This design was run with a modified .lib file in place of the original IHP SG13G2 PDK's. Gate delays, capacitances and power were changed (see the excerpt below), so these are not the results of the original IHP SG13G2. The PDK's .lef, .gds and wire RC files are unchanged.

File: config.mk
export PLATFORM = ihp-sg13g2
export DESIGN_NAME = keypad_scan
export DESIGN_NICKNAME = d
export VERILOG_FILES = /design/src/rtl/keypad_scan_pkg.sv /design/src/rtl/keypad_scan_debounce.sv /design/src/rtl/keypad_scan.sv
export SDC_FILE = /design/constraint.sdc
export NUM_CORES = 1
export LEC_CHECK = 0
export ABC_AREA = 1
export BUFFER_PORTS_ARGS = -buffer_cell sg13g2_buf_4
export CAP_MARGIN = 20
export CORE_MARGIN = 25
export CORE_UTILIZATION = 45
export DETAILED_ROUTE_END_ITERATION = 8
export LIB_FILES = /design/modified/sg13g2_stdcell_typ_1p20V_25C.lib
export PLACE_DENSITY = 0.65
export SLEW_MARGIN = 10
export SYNTH_ARGS = -nofsm -noshare
export SYNTH_HDL_FRONTEND = slang
export SYNTH_SLANG_ARGS = --single-unit
File: constraint.sdc
create_clock -name clk_i -period 4.4 [get_ports clk_i]
set_input_delay 0.22 -clock clk_i [delete_from_list [all_inputs] [get_ports clk_i]]
set_output_delay 0.22 -clock clk_i [all_outputs]
set_load 0.02 [all_outputs]
File: src/rtl/keypad_scan_pkg.sv
// Shared key codes, scan states and decode helpers for the keypad scanner.
package keypad_scan_pkg;

    typedef logic [3:0] key_code_t;

    localparam key_code_t KeyStar  = 4'd10;
    localparam key_code_t KeyHash  = 4'd11;
    localparam key_code_t KeyMulti = 4'hE;
    localparam key_code_t KeyNone  = 4'hF;

    // Column scanner states; StIdle only exists between reset and the first scan slot.
    typedef enum logic [1:0] {
        StIdle,
        StCol0,
        StCol1,
        StCol2
    } scan_state_e;

    // Matrix position to key code:
    //   r0 = 1 2 3, r1 = 4 5 6, r2 = 7 8 9, r3 = * 0 #
    function automatic key_code_t key_code(input logic [1:0] row, input logic [1:0] col);
        key_code_t code;
        if (row == 2'd3) begin
            case (col)
                2'd0:    code = KeyStar;
                2'd1:    code = 4'd0;
                default: code = KeyHash;
            endcase
        end else begin
            code = key_code_t'({2'b00, row}) * 4'd3 + key_code_t'({2'b00, col}) + 4'd1;
        end
        return code;
    endfunction

    // One-hot digit bus; anything other than 0-9 maps to all-zero.
    function automatic logic [9:0] key_onehot(input key_code_t code);
        logic [9:0] bus;
        bus = '0;
        if (code <= 4'd9) begin
            bus = 10'd1 << code;
        end
        return bus;
    endfunction

endpackage

File: src/rtl/keypad_scan_debounce.sv
// Frame-code debouncer: a code must repeat for DebFrames consecutive frames before it
// replaces the stable code. new_key_o strobes for one cycle when a real key is accepted.
module keypad_debounce
    import keypad_scan_pkg::*;
#(
    parameter int unsigned DebFrames = 4
) (
    input  logic      clk_i,
    input  logic      rst_ni,
    input  key_code_t frame_code_i,
    input  logic      frame_valid_i,
    output key_code_t stable_code_o,
    output logic      new_key_o
);

    localparam int unsigned CntW = $clog2(DebFrames + 1);
    localparam logic [CntW-1:0] CntMax = CntW'(DebFrames);

    key_code_t       cand_q, cand_d;
    key_code_t       stable_q, stable_d;
    logic [CntW-1:0] cnt_q, cnt_d;
    logic            new_key_q, new_key_d;

    // Candidate tracking and acceptance, evaluated only on frame-end cycles.
    always_comb begin
        cand_d    = cand_q;
        cnt_d     = cnt_q;
        stable_d  = stable_q;
        new_key_d = 1'b0;
        if (frame_valid_i) begin
            if (frame_code_i == cand_q) begin
                if (cnt_q != CntMax) begin
                    cnt_d = cnt_q + 1'b1;
                end
            end else begin
                cand_d = frame_code_i;
                cnt_d  = CntW'(1);
            end
            // Acceptance uses the updated run length so a full run lands on this edge.
            if (cnt_d == CntMax && cand_d != stable_q) begin
                stable_d  = cand_d;
                new_key_d = (cand_d <= KeyHash);
            end
        end
    end

    // Debounce state registers.
    always_ff @(posedge clk_i or negedge rst_ni) begin
        if (!rst_ni) begin
            cand_q    <= KeyNone;
            cnt_q     <= '0;
            stable_q  <= KeyNone;
            new_key_q <= 1'b0;
        end else begin
            cand_q    <= cand_d;
            cnt_q     <= cnt_d;
            stable_q  <= stable_d;
            new_key_q <= new_key_d;
        end
    end

    assign stable_code_o = stable_q;
    assign new_key_o     = new_key_q;

endmodule

File: src/rtl/keypad_scan.sv
// 4x3 keypad scanner: drives columns one-cold, folds the sampled rows of a frame into a
// single frame code, debounces it and decodes the accepted key onto the watch bus.
module keypad_scan
    import keypad_scan_pkg::*;
#(
    parameter int unsigned ScanCycles = 2,
    parameter int unsigned DebFrames  = 4
) (
    input  logic       clk_i,
    input  logic       rst_ni,
    input  logic [3:0] key_row_i,
    output logic [2:0] key_col_o,
    output logic [9:0] keypad_o,
    output logic       key_star_o,
    output logic       key_hash_o,
    output logic       key_pulse_o
);

    localparam int unsigned CycW = (ScanCycles > 1) ? $clog2(ScanCycles) : 1;
    localparam logic [CycW-1:0] SlotLast = CycW'(ScanCycles - 1);

    scan_state_e     state_q, state_d;
    logic [CycW-1:0] slot_q, slot_d;
    logic            slot_end;
    logic [1:0]      col_idx;
    logic            sample;

    logic [1:0] acc_cnt_q, acc_cnt_d;
    key_code_t  acc_code_q, acc_code_d;
    logic [1:0] col_cnt;
    key_code_t  col_code;
    logic [1:0] base_cnt;
    key_code_t  base_code;
    logic [2:0] sum_cnt;
    key_code_t  sum_code;
    logic       frame_valid;
    key_code_t  frame_code;

    key_code_t  stable_code;
    logic       new_key;

    assign slot_end = (slot_q == SlotLast);

    // Scanner state register.
    always_ff @(posedge clk_i or negedge rst_ni) begin
        if (!rst_ni) begin
            state_q <= StIdle;
            slot_q  <= '0;
        end else begin
            state_q <= state_d;
            slot_q  <= slot_d;
        end
    end

    // Next column and slot position; StIdle hands over to column 0 on the first edge.
    always_comb begin
        state_d = state_q;
        slot_d  = slot_q;
        unique case (state_q)
            StIdle:  state_d = StCol0;
            StCol0:  if (slot_end) state_d = StCol1;
            StCol1:  if (slot_end) state_d = StCol2;
            StCol2:  if (slot_end) state_d = StCol0;
            default: state_d = StIdle;
        endcase
        if (state_q == StIdle) begin
            slot_d = '0;
        end else begin
            slot_d = slot_end ? '0 : slot_q + 1'b1;
        end
    end

    // Column drive and sample strobe; rows are sampled only on the last cycle of a slot.
    always_comb begin
        key_col_o = 3'b111;
        col_idx   = 2'd0;
        sample    = 1'b0;
        unique case (state_q)
            StCol0: begin
                key_col_o = 3'b110;
                col_idx   = 2'd0;
                sample    = slot_end;
            end
            StCol1: begin
                key_col_o = 3'b101;
                col_idx   = 2'd1;
                sample    = slot_end;
            end
            StCol2: begin
                key_col_o = 3'b011;
                col_idx   = 2'd2;
                sample    = slot_end;
            end
            default: ;
        endcase
    end

    // Fold this column's contacts into the frame; count saturates at 2 meaning "many".
    always_comb begin
        col_cnt  = 2'd0;
        col_code = KeyNone;
        for (int r = 0; r < 4; r++) begin
            if (!key_row_i[r]) begin
                col_code = key_code(2'(r), col_idx);
                if (col_cnt != 2'd2) begin
                    col_cnt = col_cnt + 2'd1;
                end
            end
        end

        // Column 0 opens a new frame, so earlier contacts are discarded.
        base_cnt  = (col_idx == 2'd0) ? 2'd0 : acc_cnt_q;
        base_code = (col_idx == 2'd0) ? KeyNone : acc_code_q;

        sum_cnt  = {1'b0, base_cnt} + {1'b0, col_cnt};
        if (sum_cnt > 3'd2) begin
            sum_cnt = 3'd2;
        end
        sum_code = (base_cnt != 2'd0) ? base_code : col_code;

        acc_cnt_d  = acc_cnt_q;
        acc_code_d = acc_code_q;
        if (sample) begin
            acc_cnt_d  = sum_cnt[1:0];
            acc_code_d = sum_code;
        end

        frame_valid = sample && (col_idx == 2'd2);
        unique case (sum_cnt)
            3'd0:    frame_code = KeyNone;
            3'd1:    frame_code = sum_code;
            default: frame_code = KeyMulti;
        endcase
    end

    // Contact accumulator registers.
    always_ff @(posedge clk_i or negedge rst_ni) begin
        if (!rst_ni) begin
            acc_cnt_q  <= 2'd0;
            acc_code_q <= KeyNone;
        end else begin
            acc_cnt_q  <= acc_cnt_d;
            acc_code_q <= acc_code_d;
        end
    end

    keypad_debounce #(
        .DebFrames (DebFrames)
    ) u_debounce (
        .clk_i         (clk_i),
        .rst_ni        (rst_ni),
        .frame_code_i  (frame_code),
        .frame_valid_i (frame_valid),
        .stable_code_o (stable_code),
        .new_key_o     (new_key)
    );

    // Output decode straight off the registered stable code, so it changes on the
    // acceptance edge together with the pulse.
    always_comb begin
        keypad_o    = key_onehot(stable_code);
        key_star_o  = (stable_code == KeyStar);
        key_hash_o  = (stable_code == KeyHash);
        key_pulse_o = new_key;
    end

endmodule

File: ihp-sg13g2_excerpts/config.mk
# Excerpt of ihp-sg13g2/config.mk
# A value set with ?= is a default, which the design's own settings replace.
export DONT_USE_CELLS += \
sg13g2_lgcp_1 \
sg13g2_sighold \
sg13g2_slgcp_1 \
sg13g2_dfrbp_2
export MIN_ROUTING_LAYER    ?= Metal2
export MAX_ROUTING_LAYER    ?= Metal5
File: ihp-sg13g2_excerpts/tech.lef
# Excerpt of ihp-sg13g2/lef/sg13g2_tech.lef
LAYER Metal2
  TYPE ROUTING ;
  DIRECTION VERTICAL ;
  PITCH 0.48 ;
  WIDTH 0.20 ;
END Metal2
LAYER Metal3
  TYPE ROUTING ;
  DIRECTION HORIZONTAL ;
  PITCH 0.42 ;
  WIDTH 0.20 ;
END Metal3
LAYER Metal4
  TYPE ROUTING ;
  DIRECTION VERTICAL ;
  PITCH 0.48 ;
  WIDTH 0.20 ;
END Metal4
LAYER Metal5
  TYPE ROUTING ;
  DIRECTION HORIZONTAL ;
  PITCH 0.42 ;
  WIDTH 0.20 ;
END Metal5
# Excerpt of ihp-sg13g2/lef/sg13g2_stdcell.lef
SITE CoreSite
  CLASS CORE ;
  SIZE 0.48 BY 3.78 ;
END CoreSite
File: ihp-sg13g2_excerpts/setRC.tcl
# Excerpt of ihp-sg13g2/setRC.tcl
# Resistance in kohm and capacitance in pF, per um of wire. Final timing uses extracted values instead.
set_layer_rc -layer Metal2 -resistance 2.53519E-03 -capacitance 1.69121E-04
set_layer_rc -layer Metal3 -resistance 1.54329E-03 -capacitance 1.82832E-04
set_layer_rc -layer Metal4 -resistance 6.31424E-04 -capacitance 1.66454E-04
set_layer_rc -layer Metal5 -resistance 6.84051E-04 -capacitance 8.57431E-05
set_wire_rc -signal -resistance 2.07259E-03 -capacitance 1.73072E-04
set_wire_rc -clock -resistance 2.48603E-03 -capacitance 1.44812E-04
File: ihp-sg13g2_excerpts/modified/cells.lib
/* modified .lib: these are not the original PDK's values */
/* Excerpt of the modified library that the flow read. Cells: for some kinds of gate, the type with
   the most instances after synthesis of run 1. It also covers part of the worst setup path after
   synthesis of run 1. Delay tables are given for some arcs of that path, cut to the rows and
   columns near its slews and loads. Of an arc's conditions, only those that set its delay on the
   path are kept. Further tables are examples, with their first few index points only. Other cells,
   attributes and tables are omitted. */
/* /design/modified/sg13g2_stdcell_typ_1p20V_25C.lib (modified) */
library (sg13g2_stdcell_typ_1p20V_25C) {
  delay_model : table_lookup;
  capacitive_load_unit (1,pf);
  leakage_power_unit : "1pW";
  time_unit : "1ns";
  voltage_unit : "1V";
  input_threshold_pct_fall : 50;
  input_threshold_pct_rise : 50;
  nom_voltage : 1.2;
  output_threshold_pct_fall : 50;
  output_threshold_pct_rise : 50;
  slew_lower_threshold_pct_fall : 20;
  slew_lower_threshold_pct_rise : 20;
  slew_upper_threshold_pct_fall : 80;
  slew_upper_threshold_pct_rise : 80;
  power_lut_template (POWER_7x7ds1) {
    variable_1 : input_transition_time;
    variable_2 : total_output_net_capacitance;
  }
  lu_table_template (TIMING_DELAY_7x7ds1) {
    variable_1 : input_net_transition;
    variable_2 : total_output_net_capacitance;
  }
  power_lut_template (passive_POWER_7x1ds1) {
    variable_1 : input_transition_time;
  }
  cell (sg13g2_a21oi_1) {
    area : 9.072;
    cell_leakage_power : 130.504;
    pin (Y) {
      direction : "output";
      function : "!((A1*A2)+B1)";
      timing () {
        related_pin : "A1";
        timing_sense : negative_unate;
        timing_type : combinational;
        cell_rise (TIMING_DELAY_7x7ds1) {
          index_1 ("0.0186, 0.0966, 0.174");
          index_2 ("0.001, 0.0234, 0.039");
          values ( \
            "0.0534776, 0.203721, 0.306359", \
            "0.0828185, 0.240725, 0.343846", \
            "0.0988797, 0.271835, 0.376268" \
          );
        }
      }
    }
    pin (A1) {
      direction : "input";
      capacitance : 0.0030742;
      rise_capacitance : 0.00304564;
      fall_capacitance : 0.00310276;
    }
    pin (A2) {
      direction : "input";
      capacitance : 0.00311048;
      rise_capacitance : 0.00315774;
      fall_capacitance : 0.00306322;
    }
    pin (B1) {
      direction : "input";
      capacitance : 0.00293586;
      rise_capacitance : 0.00300778;
      fall_capacitance : 0.00286395;
    }
  }
  cell (sg13g2_buf_1) {
    area : 7.2576;
    cell_leakage_power : 91.5631;
    pin (X) {
      direction : "output";
      function : "A";
      timing () {
        related_pin : "A";
        timing_sense : positive_unate;
        timing_type : combinational;
        cell_rise (TIMING_DELAY_7x7ds1) {
          index_1 ("0.0186, 0.0966");
          index_2 ("0.001, 0.0234, 0.039");
          values ( \
            "0.0462218, 0.107243, 0.147769", \
            "0.0771661, 0.138782, 0.179374" \
          );
        }
      }
    }
    pin (A) {
      direction : "input";
      capacitance : 0.00298767;
      rise_capacitance : 0.0030264;
      fall_capacitance : 0.00294895;
    }
  }
  cell (sg13g2_dfrbpq_1) {
    area : 48.9888;
    cell_leakage_power : 454.359;
    pin (Q) {
      direction : "output";
      function : "IQ";
      timing () {
        related_pin : "CLK";
        timing_sense : non_unate;
        timing_type : rising_edge;
        cell_rise (TIMING_DELAY_7x7ds1) {
          index_1 ("0.0186, 0.0966, 0.174");
          index_2 ("0.001, 0.0234");
          values ( \
            "0.204769, 0.290238", \
            "0.253987, 0.34021", \
            "0.287613, 0.373677" \
          );
        }
      }
    }
    pin (CLK) {
      direction : "input";
      capacitance : 0.00340671;
      rise_capacitance : 0.0036523;
      fall_capacitance : 0.00312018;
      internal_power () {
        rise_power (passive_POWER_7x1ds1) {
          index_1 ("0.0186, 0.0966");
          values ( \
            "0.0119305, 0.0115133" \
          );
        }
      }
    }
    pin (D) {
      direction : "input";
      capacitance : 0.00174613;
      rise_capacitance : 0.00173372;
      fall_capacitance : 0.00175856;
    }
    pin (RESET_B) {
      direction : "input";
      capacitance : 0.00625659;
      rise_capacitance : 0.00626881;
      fall_capacitance : 0.00624641;
    }
    ff (IQ,IQN) {
      clear : "RESET_B'";
      clocked_on : "CLK";
      next_state : "D";
    }
  }
  cell (sg13g2_inv_1) {
    area : 5.4432;
    cell_leakage_power : 89.4645;
    pin (Y) {
      direction : "output";
      function : "!(A)";
      internal_power () {
        related_pin : "A";
        rise_power (POWER_7x7ds1) {
          index_1 ("0.0186, 0.0966");
          index_2 ("0.001, 0.0234, 0.039");
          values ( \
            "0.00192833, 0.00247971, 0.00247213", \
            "0.00192776, 0.00217278, 0.00227014" \
          );
        }
      }
    }
    pin (A) {
      direction : "input";
      capacitance : 0.00401443;
      rise_capacitance : 0.00408688;
      fall_capacitance : 0.00394199;
    }
  }
  cell (sg13g2_inv_2) {
    area : 7.2576;
    pin (Y) {
      direction : "output";
      function : "!(A)";
      timing () {
        related_pin : "A";
        timing_sense : negative_unate;
        timing_type : combinational;
        cell_fall (TIMING_DELAY_7x7ds1) {
          index_1 ("0.0186, 0.0966");
          index_2 ("0.001, 0.0468");
          values ( \
            "0.0128041, 0.0530335", \
            "0.0253214, 0.0867643" \
          );
        }
      }
    }
    pin (A) {
      direction : "input";
      capacitance : 0.00794483;
      rise_capacitance : 0.00808696;
      fall_capacitance : 0.00780269;
    }
  }
  cell (sg13g2_nand2_1) {
    area : 7.2576;
    cell_leakage_power : 101.557;
    pin (Y) {
      direction : "output";
      function : "!(A*B)";
      timing () {
        related_pin : "A";
        timing_sense : negative_unate;
        timing_type : combinational;
        cell_rise (TIMING_DELAY_7x7ds1) {
          index_1 ("0.0186, 0.0966");
          index_2 ("0.001, 0.0234");
          values ( \
            "0.0279431, 0.106838", \
            "0.0537579, 0.159301" \
          );
        }
      }
    }
    pin (A) {
      direction : "input";
      capacitance : 0.00343426;
      rise_capacitance : 0.00348389;
      fall_capacitance : 0.00338462;
    }
    pin (B) {
      direction : "input";
      capacitance : 0.00354396;
      rise_capacitance : 0.00368428;
      fall_capacitance : 0.00340364;
    }
  }
  cell (sg13g2_nor2_1) {
    area : 7.2576;
    cell_leakage_power : 121.898;
    pin (Y) {
      direction : "output";
      function : "!(A+B)";
      internal_power () {
        related_pin : "B";
        rise_power (POWER_7x7ds1) {
          index_1 ("0.0186, 0.0966");
          index_2 ("0.001, 0.0234, 0.039");
          values ( \
            "0.00319907, 0.00379743, 0.00380102", \
            "0.00307961, 0.00343467, 0.00348554" \
          );
        }
      }
    }
    pin (A) {
      direction : "input";
      capacitance : 0.00434817;
      rise_capacitance : 0.00430742;
      fall_capacitance : 0.00438893;
    }
    pin (B) {
      direction : "input";
      capacitance : 0.00417426;
      rise_capacitance : 0.00427966;
      fall_capacitance : 0.00406884;
    }
  }
  cell (sg13g2_nor2_2) {
    area : 10.8864;
    pin (Y) {
      direction : "output";
      function : "!(A+B)";
      timing () {
        related_pin : "A";
        timing_sense : negative_unate;
        timing_type : combinational;
        cell_rise (TIMING_DELAY_7x7ds1) {
          index_1 ("0.0186, 0.0966, 0.174");
          index_2 ("0.001, 0.0234");
          values ( \
            "0.0287581, 0.0775282", \
            "0.0457915, 0.0999355", \
            "0.054451, 0.117333" \
          );
        }
      }
    }
    pin (A) {
      direction : "input";
      capacitance : 0.00829875;
      rise_capacitance : 0.00823337;
      fall_capacitance : 0.00836413;
    }
    pin (B) {
      direction : "input";
      capacitance : 0.00801418;
      rise_capacitance : 0.0082241;
      fall_capacitance : 0.00780424;
    }
  }
  cell (sg13g2_o21ai_1) {
    area : 9.072;
    cell_leakage_power : 97.5128;
    pin (Y) {
      direction : "output";
      function : "!((A1+A2)*B1)";
      timing () {
        related_pin : "A2";
        timing_sense : negative_unate;
        timing_type : combinational;
        cell_rise (TIMING_DELAY_7x7ds1) {
          index_1 ("0.0186, 0.0966");
          index_2 ("0.001, 0.0234");
          values ( \
            "0.0555596, 0.205546", \
            "0.0835025, 0.239392" \
          );
        }
      }
    }
    pin (A1) {
      direction : "input";
      capacitance : 0.00414701;
      rise_capacitance : 0.00426094;
      fall_capacitance : 0.00403307;
    }
    pin (A2) {
      direction : "input";
      capacitance : 0.00410894;
      rise_capacitance : 0.00433887;
      fall_capacitance : 0.003879;
    }
    pin (B1) {
      direction : "input";
      capacitance : 0.00394784;
      rise_capacitance : 0.00405853;
      fall_capacitance : 0.00383716;
    }
  }
  cell (sg13g2_xnor2_1) {
    area : 14.5152;
    cell_leakage_power : 264.883;
    pin (Y) {
      direction : "output";
      function : "!(A^B)";
      timing () {
        related_pin : "B";
        timing_sense : positive_unate;
        timing_type : combinational;
        when : "A";
        cell_rise (TIMING_DELAY_7x7ds1) {
          index_1 ("0.0186, 0.0966");
          index_2 ("0.001, 0.0234");
          values ( \
            "0.0517346, 0.102521", \
            "0.0762516, 0.128183" \
          );
        }
      }
    }
    pin (A) {
      direction : "input";
      capacitance : 0.00674615;
      rise_capacitance : 0.00678598;
      fall_capacitance : 0.00670632;
    }
    pin (B) {
      direction : "input";
      capacitance : 0.00610597;
      rise_capacitance : 0.00613153;
      fall_capacitance : 0.00608041;
    }
  }
}
# results with the modified .lib
Cells and area after synthesis of run 1, for the excerpt's cell types
Cells by type: nor2_1 (number 53, area 384.7 um^2); inv_1 (number 36, area 196.0 um^2); dfrbpq_1 (number 21, area 1028.8 um^2); a21oi_1 (number 17, area 154.2 um^2); xnor2_1 (number 9, area 130.6 um^2); nor2_2 (number 8, area 87.1 um^2); inv_2 (number 7, area 50.8 um^2); buf_1 (number 4, area 29.0 um^2); o21ai_1 (number 3, area 27.2 um^2); nand2_1 (number 3, area 21.8 um^2); other types (9) (number 48, area 529.8 um^2); total (number 209, area 2639.9 um^2).

Slew, load and delay along the worst setup path after synthesis of run 1
No wires, ideal clock.

Path kind: reg-to-reg. Launch clock arrival: 0.0000 ns.

Arcs: dfrbpq_1 (pins CLK->Q, edge in and out rise->rise, input slew 0.0000 ns, fanout 2, load 0.0203 pF, arc delay 0.2665 ns, arrival at the output 0.2665 ns); inv_4 (pins A->Y, edge in and out rise->fall, input slew 0.1195 ns, fanout 9, load 0.0375 pF, arc delay 0.0526 ns, arrival at the output 0.3191 ns); nor2_1 (pins A->Y, edge in and out fall->rise, input slew 0.0379 ns, fanout 2, load 0.0084 pF, arc delay 0.0669 ns, arrival at the output 0.3860 ns); inv_1 (pins A->Y, edge in and out rise->fall, input slew 0.0659 ns, fanout 3, load 0.0280 pF, arc delay 0.0817 ns, arrival at the output 0.4678 ns); o21ai_1 (pins A2->Y, edge in and out fall->rise, input slew 0.0712 ns, fanout 1, load 0.0043 pF, arc delay 0.0971 ns, arrival at the output 0.5649 ns); nor2_1 (pins A->Y, edge in and out rise->fall, input slew 0.0816 ns, fanout 1, load 0.0041 pF, arc delay 0.0407 ns, arrival at the output 0.6056 ns); nor2_1 (pins B->Y, edge in and out fall->rise, input slew 0.0261 ns, fanout 2, load 0.0073 pF, arc delay 0.0550 ns, arrival at the output 0.6606 ns); nor2_1 (pins B->Y, edge in and out rise->fall, input slew 0.0579 ns, fanout 1, load 0.0078 pF, arc delay 0.0381 ns, arrival at the output 0.6987 ns); nor2_2 (pins B->Y, edge in and out fall->rise, input slew 0.0455 ns, fanout 4, load 0.0196 pF, arc delay 0.0719 ns, arrival at the output 0.7706 ns); xnor2_1 (pins B->Y, edge in and out rise->rise, input slew 0.0733 ns, fanout 1, load 0.0039 pF, arc delay 0.0756 ns, arrival at the output 0.8462 ns); nor2b_2 (pins B_N->Y, edge in and out rise->rise, input slew 0.0538 ns, fanout 2, load 0.0118 pF, arc delay 0.0931 ns, arrival at the output 0.9393 ns); inv_2 (pins A->Y, edge in and out rise->fall, input slew 0.0521 ns, fanout 1, load 0.0082 pF, arc delay 0.0260 ns, arrival at the output 0.9653 ns); nor3_2 (pins B->Y, edge in and out fall->rise, input slew 0.0181 ns, fanout 1, load 0.0081 pF, arc delay 0.0702 ns, arrival at the output 1.0356 ns); inv_2 (pins A->Y, edge in and out rise->fall, input slew 0.0645 ns, fanout 6, load 0.0366 pF, arc delay 0.0611 ns, arrival at the output 1.0967 ns); nor2_2 (pins A->Y, edge in and out fall->rise, input slew 0.0502 ns, fanout 4, load 0.0171 pF, arc delay 0.0723 ns, arrival at the output 1.1690 ns); nor2_1 (pins B->Y, edge in and out rise->fall, input slew 0.0662 ns, fanout 1, load 0.0041 pF, arc delay 0.0322 ns, arrival at the output 1.2012 ns); nor2_1 (pins B->Y, edge in and out fall->rise, input slew 0.0251 ns, fanout 1, load 0.0041 pF, arc delay 0.0407 ns, arrival at the output 1.2419 ns); inv_1 (pins A->Y, edge in and out rise->fall, input slew 0.0390 ns, fanout 1, load 0.0018 pF, arc delay 0.0200 ns, arrival at the output 1.2619 ns).

Arrival time: 1.2619 ns. Data required time: 4.2495 ns. Slack: 2.9876 ns.

# results with the modified .lib
==> out/metrics.cfg, run 1 <==
[outcome]
status = finished, final reports clean

[clock_network]
cts_buffer_depth = 2
clock_sinks = 21
cts_hold_buf = 0
cts_root_buf = buf_4
clkTransAtPathRegs_ns = 0.04
htree_levels = 2
insertion_delay_ns = 0.18
cts_buffers = 5
cts_tree = built
postCtsSetupBuffers = 0
ctsResizeCount = 0

[cells_and_area]
multi_input_area_um2 = 1290
final_util_pct = 56.2
fillers = 318
drive_gt1_share_pct = 24.6
seq_area_um2 = 1030
areaGrowthSynthToFinish_pct = 15.9
n_antenna_cell = 0
nets = 245

[sta]
relSlewSlack_pct = 88.6
min_period_over_period_pct = 39.3
fanout_violations = 0
rsz0062_at_grt = no
worstMarginPinSlew_ns = 0.285
finalWorstSetupSlack_ns = 2.67
slew_viol_final = 0
setup_viol = 0
max_freq_ghz = 0.578
report.final.hold_viol_count = 0
fin_tns_setup_ns = 0
period_needed_ns = 1.73
clock-skew-final_ns = 0.00142

[die]
ios = 22
start_util_pct = 48.5
die_h_um = 127
taps = 0
die_w_um = 127
core-area_um2 = 5450
die-area_um2 = 16000
rows = 19

[drt]
wl_um = 4730
routedWlPerCell_um = 19.7
routed_via_density = 5.53
num_vias = 1326
drt_iter0_markers = 64
drc = 0
ant_nets = 0
firstDrtPassIters = 4

[placement]
gp_congestion = 0.528
portBuffers = 21
hpwl_um = 3950
post-place-ws_ns = 2.70

[critical_path]
start_kind = flop
crit_type = reg -> reg
worstSetupEndpointType = flop
crit_arrival_ns = 1.77
cp_slowest_stage_delay_ns = 0.28
cp.required_ns = 4.44
cp_max_fo = 8
crit_chain = inv_4, buf_1, nor2_2, nor2_2, o21ai_1, nor2_1, nor2_1, nor4_2, xnor2_1, nor2_1, inv_1, nor3_2, inv_2, nor2_2, nor2_1, nor2_1, inv_1
cp_slowest_cell = dfrbpq_1
path_common_cell = nor2_1

[logic_synthesis]
syn_nets = 215
synth_area_um2 = 2640
syn_area_per_cell_um2 = 12.6
synth-seq-cells = 21
ys_warn_count = 1
postSynthCellCount = 209
synth_cell_types = 19
yosysSeqAreaShare_pct = 39.0

[pwr]
p_per_area_nw_per_um2 = 211
irDropWorstVdd_mv = 1.04
power.leakage_nw = 184

[global_route]
grt_pass1_wl_um = 8010
metal4_usage_pct = 0
grt_pass1_vias = 1354
busiest_layer = Metal2
grt_usage_pct = 4.39
antenna_found_initial = 0
grt_max_degree = 9
use_metal3_pct = 7.30
use_metal2_pct = 10.6
grt_overflow = 0

[min_path]
hp-class = reg -> reg

[job]
cap_violations = 0

-- synth_stat cells --
| master | count | share of area, % |
|---|---|---|
| nor3_2 | 5 | 3.1 |
| nor3_1 | 22 | 7.6 |
| inv_1 | 36 | 7.4 |
| dfrbpq_1 | 21 | 39 |
| o21ai_1 | 3 | 1.0 |
| nand3b_1 | 1 | 0.48 |
| a22oi_1 | 1 | 0.41 |
| a21oi_1 | 17 | 5.8 |
| nor2b_2 | 4 | 1.9 |
| nor2b_1 | 8 | 2.7 |
| xor2_1 | 1 | 0.55 |
| nor2_2 | 8 | 3.3 |
| inv_4 | 4 | 1.6 |
| nand2_1 | 3 | 0.82 |
| xnor2_1 | 9 | 4.9 |
| inv_2 | 7 | 1.9 |
| nor4_2 | 2 | 1.6 |
| buf_1 | 4 | 1.1 |
| nor2_1 | 53 | 15 |
-- critical path: cells and delay by family, from the launching register on --
kind / cells / cell delay (ns)
AO/OA/AOI/OAI: 1 / 0.11
XOR/XNOR: 1 / 0.08
flip-flops: 1 / 0.28
buffers and inverters: 5 / 0.32
AND/OR/NAND/NOR: 10 / 0.81
-- state kept, by name, summed over array words and instances (netlist names) --
signal,cells
u_debounce.new_key_o,1
state_q,2
u_debounce.stable_code_o,4
u_debounce.cnt_q,3
acc_cnt_q,2
acc_code_q,4
u_debounce.cand_q,4
slot_end,1
-- metal layers --
metal | vias to the layer above | routed length (um)
Metal1 | 713 | -
Metal2 | 601 | 2440
Metal3 | 12 | 2240
Metal4 | 0 | 52
Metal5 | - | 0
-- power breakdown --
group,switching [mW],internal (mW)
Clock,0.0488,0.0720
Combinational,0.0988,0.0773
Sequential,0.0271,0.321
-- path summary, 6_finish.rpt --
check	start	end	slack (ns)	depth (start not counted)
worst max register to register	state_q[1]	u_debounce.stable_code_o[2]	2.67	17
max in group asynchronous	rst_ni	slot_end	3.63	3
worst min-delay path	slot_end	slot_end	0.35	1
min in group asynchronous	rst_ni	u_debounce.cand_q[2]	0.50	2
worst max-delay path	state_q[1]	u_debounce.stable_code_o[2]	2.67	17
worst min register to register	slot_end	slot_end	0.35	1
-- per-stage QoR --
stage | power (mW) | area [um^2] | hold slack, ns | cells
after floorplan | 0.480 | 2640 | 0.306 | 209
after global placement | 0.521 | 2960 | 0.323 | 232
after detailed placement | 0.527 | 2960 | 0.337 | 232
after CTS | 0.647 | 3060 | 0.354 | 240
after global routing | 0.674 | 3060 | 0.375 | 240
final | 0.645 | 3060 | 0.349 | 240
-- final cells by class --
| type | count | area share (%) |
|---|---|---|
| Sequential cell | 21 | 33.6 |
| Timing Repair Buffer | 27 | 11.4 |
| Clock buffer | 8 | 3.26 |
| Inverter | 47 | 9.49 |
| Multi-Input combinational cell | 137 | 42.2 |
-- kinds of logic (layout without fill, tap and decap cells) --
group                     count (synthesis)  in the layout  synth area share (%)
and+or+nand+nor                         106            106                  36.2
buffers and inverters                    51             82                  12.1
AOI/OAI and AO/OA                        21             21                  7.28
DFF                                      21             21                  39.0
xor gates and xnor gates                 10             10                  5.50
-- cell usage in the layout (no fill, tap or decap) --
cell	n
nor2b_2	4
nor2_2	8
a22oi_1	1
buf_4	26
xor2_1	1
inv_4	4
nand2_1	3
inv_1	36
nor2b_1	8
xnor2_1	9
inv_2	7
nor3_2	5
a21oi_1	17
nor2_1	53
nor4_2	2
buf_1	6
buf_2	3
o21ai_1	3
dfrbpq_1	21
nand3b_1	1
nor3_1	22
Note: power is estimated with default switching activity, not from simulation.
==> run 2: changes to the inputs <==
==> constraint.sdc (replaced) <==
create_clock -name clk_i -period 1.8 [get_ports clk_i]
set_input_delay 0.09 -clock clk_i [delete_from_list [all_inputs] [get_ports clk_i]]
set_output_delay 0.09 -clock clk_i [all_outputs]
set_load 0.02 [all_outputs]
# results with the modified .lib
==> out/metrics.cfg, run 2 (same netlist as run 1, synthesis figures left out) <==
[outcome]
status = finished, final reports clean

[sta]
fin_tns_setup_ns = 0
relSlewSlack_pct = 88.8
finalWorstSetupSlack_ns = 0.205
slew_viol_final = 0
rsz0062_at_grt = no
fanout_violations = 0
min_period_over_period_pct = 88.6
setup_viol = 0
max_freq_ghz = 0.627
hold_slack_ns = 0.142
clock-skew-final_ns = 0.00445
report.final.hold_viol_count = 0
worstMarginPinSlew_ns = 0.280
period_needed_ns = 1.59

[drt]
drc = 0
routed_via_density = 5.32
ant_nets = 0
num_vias = 1271
wl_um = 4590
routedWlPerCell_um = 19.2
firstDrtPassIters = 4
drt_iter0_markers = 31

[global_route]
grt_pass1_wl_um = 7650
use_metal3_pct = 7.39
use_metal2_pct = 9.91
grt_usage_pct = 4.26
metal4_usage_pct = 0
grt_overflow = 0
grt_pass1_vias = 1331
busiest_layer = Metal2
grt_max_degree = 9
antenna_found_initial = 0

[die]
die_h_um = 127
start_util_pct = 48.5
die-area_um2 = 16000
die_w_um = 127
taps = 0
core-area_um2 = 5450
ios = 22
rows = 19

[critical_path]
r2r-start = state_q[1]
start_kind = flop
crit_path_end = u_debounce.stable_code_o[0]
timing.rr.end = u_debounce.stable_code_o[0]
reg2reg_slack_ns = 0.21
cp_max_fo = 6
cp.required_ns = 1.85
crit_arrival_ns = 1.64
critPathLaunch = state_q[1]
r2r.worst_path.cells = 18
crit_type = reg -> reg
worstSetupEndpointType = flop

[pwr]
p_total_mw = 1.57
irDropWorstVdd_mv = 5.44
power.leakage_nw = 183
p_per_area_nw_per_um2 = 515

[placement]
dpl_cell_area_um2 = 2950
gp_congestion = 0.533
hpwl_um = 3810
post-place-ws_ns = 0.230
portBuffers = 21

[cells_and_area]
drive_gt1_share_pct = 24.7
most-common-layout-cells = 53 x nor2_1, 36 x inv_1, 26 x buf_4, 22 x nor3_1, 21 x dfrbpq_1
multi_input_area_um2 = 1290
nets = 244
final_area_um2 = 3050
fillers = 317
areaGrowthSynthToFinish_pct = 15.6
final_common_cell = nor2_1
seq_area_um2 = 1030
n_antenna_cell = 0

[clock_network]
cts_hold_buf = 0
postCtsSetupBuffers = 0
clock_sinks = 21
ctsResizeCount = 0
insertion_delay_ns = 0.19
cts_buffer_depth = 2
htree_levels = 2
cts_tree = built
cts_buffers = 5
cts_root_buf = buf_4
clkTransAtPathRegs_ns = 0.05

[job]
cap_violations = 0

[min_path]
hp-class = in -> async

-- run 2: how the worst min path moves through the flow --
stage,slack (ns),to,startpoint,cells after the start
after global placement,0.33,slot_end,slot_end,1
after detailed placement,0.32,slot_end,slot_end,1
after global routing,0.14,acc_code_q[1],rst_ni,1
final,0.14,acc_code_q[3],rst_ni,1
after CTS,0.14,acc_code_q[3],rst_ni,1
after floorplan,0.22,acc_cnt_q[0],rst_ni,0
-- run 2: layout make-up --
type,instances,area share [%]
Multi-Input combinational cell,137,42.3
Clock buffer,8,3.27
Inverter,47,9.51
Timing Repair Buffer,26,11.2
Sequential cell,21,33.7
-- run 2: through the flow --
step / util (%) / instances
after global placement: 54.2 / 231
after floorplan: - / 209
after global routing: 56.0 / 239
after detailed placement: 54.2 / 231
final: 56.0 / 239
after CTS: 56.0 / 239
-- run 2: routing by layer --
| layer | share of wire (%) | wire (um) |
|---|---|---|
| Metal5 | 0 | 0 |
| Metal3 | 49 | 2230 |
| Metal2 | 51 | 2320 |
| Metal4 | 0.76 | 35 |
-- run 2: worst max-delay path: stages (launching register included) --
cell,delay [ns]
dfrbpq_1,0.30
inv_4,0.05
buf_1,0.09
nor2_1,0.08
inv_1,0.06
o21ai_1,0.10
nor2_1,0.05
nor2_1,0.06
nor2_1,0.04
nor2_2,0.09
xnor2_1,0.08
nor2b_2,0.10
inv_2,0.03
nor3_2,0.07
inv_2,0.07
nor2_2,0.08
nor2_1,0.03
nor2_1,0.05
inv_1,0.02
-- run 2: power by group --
group          internal, mW  switching, mW
Combinational         0.189          0.233
Clock                 0.176          0.127
Sequential            0.784         0.0636
==> run 3: changes to the inputs <==
--- a/config.mk
+++ b/config.mk
@@ -10,6 +10,7 @@
 export CAP_MARGIN = 20
 export CORE_MARGIN = 25
 export CORE_UTILIZATION = 45
+export CTS_BUF_LIST = sg13g2_buf_8
 export DETAILED_ROUTE_END_ITERATION = 8
 export LIB_FILES = /design/modified/sg13g2_stdcell_typ_1p20V_25C.lib
 export PLACE_DENSITY = 0.65
# results with the modified .lib
==> out/metrics.cfg, run 3 (same netlist as run 1, synthesis figures left out) <==
[outcome]
status = finished, final reports clean

[sta]
relSlewSlack_pct = 88.9
fin_tns_setup_ns = 0
rsz0062_at_grt = no
hold_slack_ns = 0.196
report.final.hold_viol_count = 0
worstMarginPinSlew_ns = 0.279
slew_viol_final = 0
setup_viol = 0
period_needed_ns = 1.59
max_freq_ghz = 0.628
clock-skew-final_ns = 0.00201
fanout_violations = 0
min_period_over_period_pct = 88.4

[die]
die_w_um = 127
ios = 22
rows = 19
core-area_um2 = 5450
die-area_um2 = 16000
start_util_pct = 48.5
die_h_um = 127
taps = 0

[global_route]
grt_pass1_vias = 1338
grt_max_degree = 9
grt_overflow = 0
antenna_found_initial = 0
grt_usage_pct = 4.19
grt_pass1_wl_um = 7620

[cells_and_area]
most-common-layout-cells = 53 x nor2_1, 39 x inv_1, 22 x nor3_1, 21 x dfrbpq_1, 21 x buf_4
final_area_um2 = 3090
n_antenna_cell = 0
multi_input_area_um2 = 1290
nets = 244
fillers = 310
stdcell_count = 239
seq_area_um2 = 1030
final_common_cell = nor2_1
drive_gt1_share_pct = 23.4
areaGrowthSynthToFinish_pct = 16.9

[placement]
dpl_cell_area_um2 = 2950
portBuffers = 21
hpwl_um = 3810
gp_congestion = 0.533
placed_cells = 231

[clock_network]
cts_buffer_depth = 2
clock_sinks = 21
cts_root_buf = buf_8
clkTransAtPathRegs_ns = 0.03
cts_tree = built
ctsResizeCount = 0
cts_hold_buf = 0
cts_buffers = 5
insertion_delay_ns = 0.14
htree_levels = 2
postCtsSetupBuffers = 0

[critical_path]
cp_max_fo = 6
crit_family = simple AND/OR/NAND/NOR gates
r2r-start = state_q[1]
path_depth = 18
critPathLaunch = state_q[1]
crit_path_end = u_debounce.stable_code_o[0]
cp_slowest_cell = dfrbpq_1
crit_chain = inv_4, buf_1, nor2_1, inv_1, o21ai_1, nor2_1, nor2_1, nor2_1, nor2_2, xnor2_1, nor2b_2, inv_2, nor3_2, inv_2, nor2_2, nor2_1, nor2_1, inv_1
path_buf_inv = 6
r2r.worst_path.cells = 18
timing.rr.end = u_debounce.stable_code_o[0]
crit_type = reg -> reg
start_kind = flop
crit_arrival_ns = 1.58
cp_slowest_stage_delay_ns = 0.29
reg2reg_slack_ns = 0.21
path_common_cell = nor2_1
worstSetupEndpointType = flop
cp.required_ns = 1.79

[pwr]
p_total_mw = 1.69
power.leakage_nw = 183
p_per_area_nw_per_um2 = 549
irDropWorstVdd_mv = 6.21

[min_path]
hp-class = in -> async

[drt]
firstDrtPassIters = 3
num_vias = 1271
routed_via_density = 5.32
wl_um = 4560
drc = 0
routedWlPerCell_um = 19.1
ant_nets = 0
drt_iter0_markers = 30

[job]
cap_violations = 0

-- run 3: worst min path at each step --
stage / to / slack [ns] / from / depth (start not counted)
after floorplan: acc_cnt_q[0] / 0.22 / rst_ni / 0
after global placement: slot_end / 0.33 / slot_end / 1
after detailed placement: slot_end / 0.32 / slot_end / 1
after CTS: u_debounce.cand_q[3] / 0.19 / rst_ni / 1
after global routing: u_debounce.cand_q[3] / 0.20 / rst_ni / 1
final: acc_code_q[3] / 0.20 / rst_ni / 1
-- run 3: cell type report --
type | instances | area share [%]
clock buffer | 5 | 3.82
clock inverter | 3 | 0.529
inverter | 47 | 9.41
multi-input combinational | 137 | 41.9
sequential | 21 | 33.3
timing repair buffer | 26 | 11.1
-- run 3: metrics by stage --
stage	utilization, %	setup WS [ns]
after global routing	56.7	0.0664
final	56.7	0.208
after CTS	56.7	0.211
after global placement	54.2	0.264
after floorplan	-	0.388
after detailed placement	54.2	0.230
-- run 3: power by group --
part,total [mW],internal [mW],switching [mW]
sequential,0.850,0.787,0.0633
clock,0.421,0.275,0.145
combinational,0.422,0.189,0.233
total,1.69,1.25,0.442
-- run 3: metal layers --
metal   wire, um  track usage (%)  vias up
Metal1         -                -      714
Metal2      2310             9.68      551
Metal3      2220             7.32        6
Metal4        35                0        0
Metal5         0                0        -
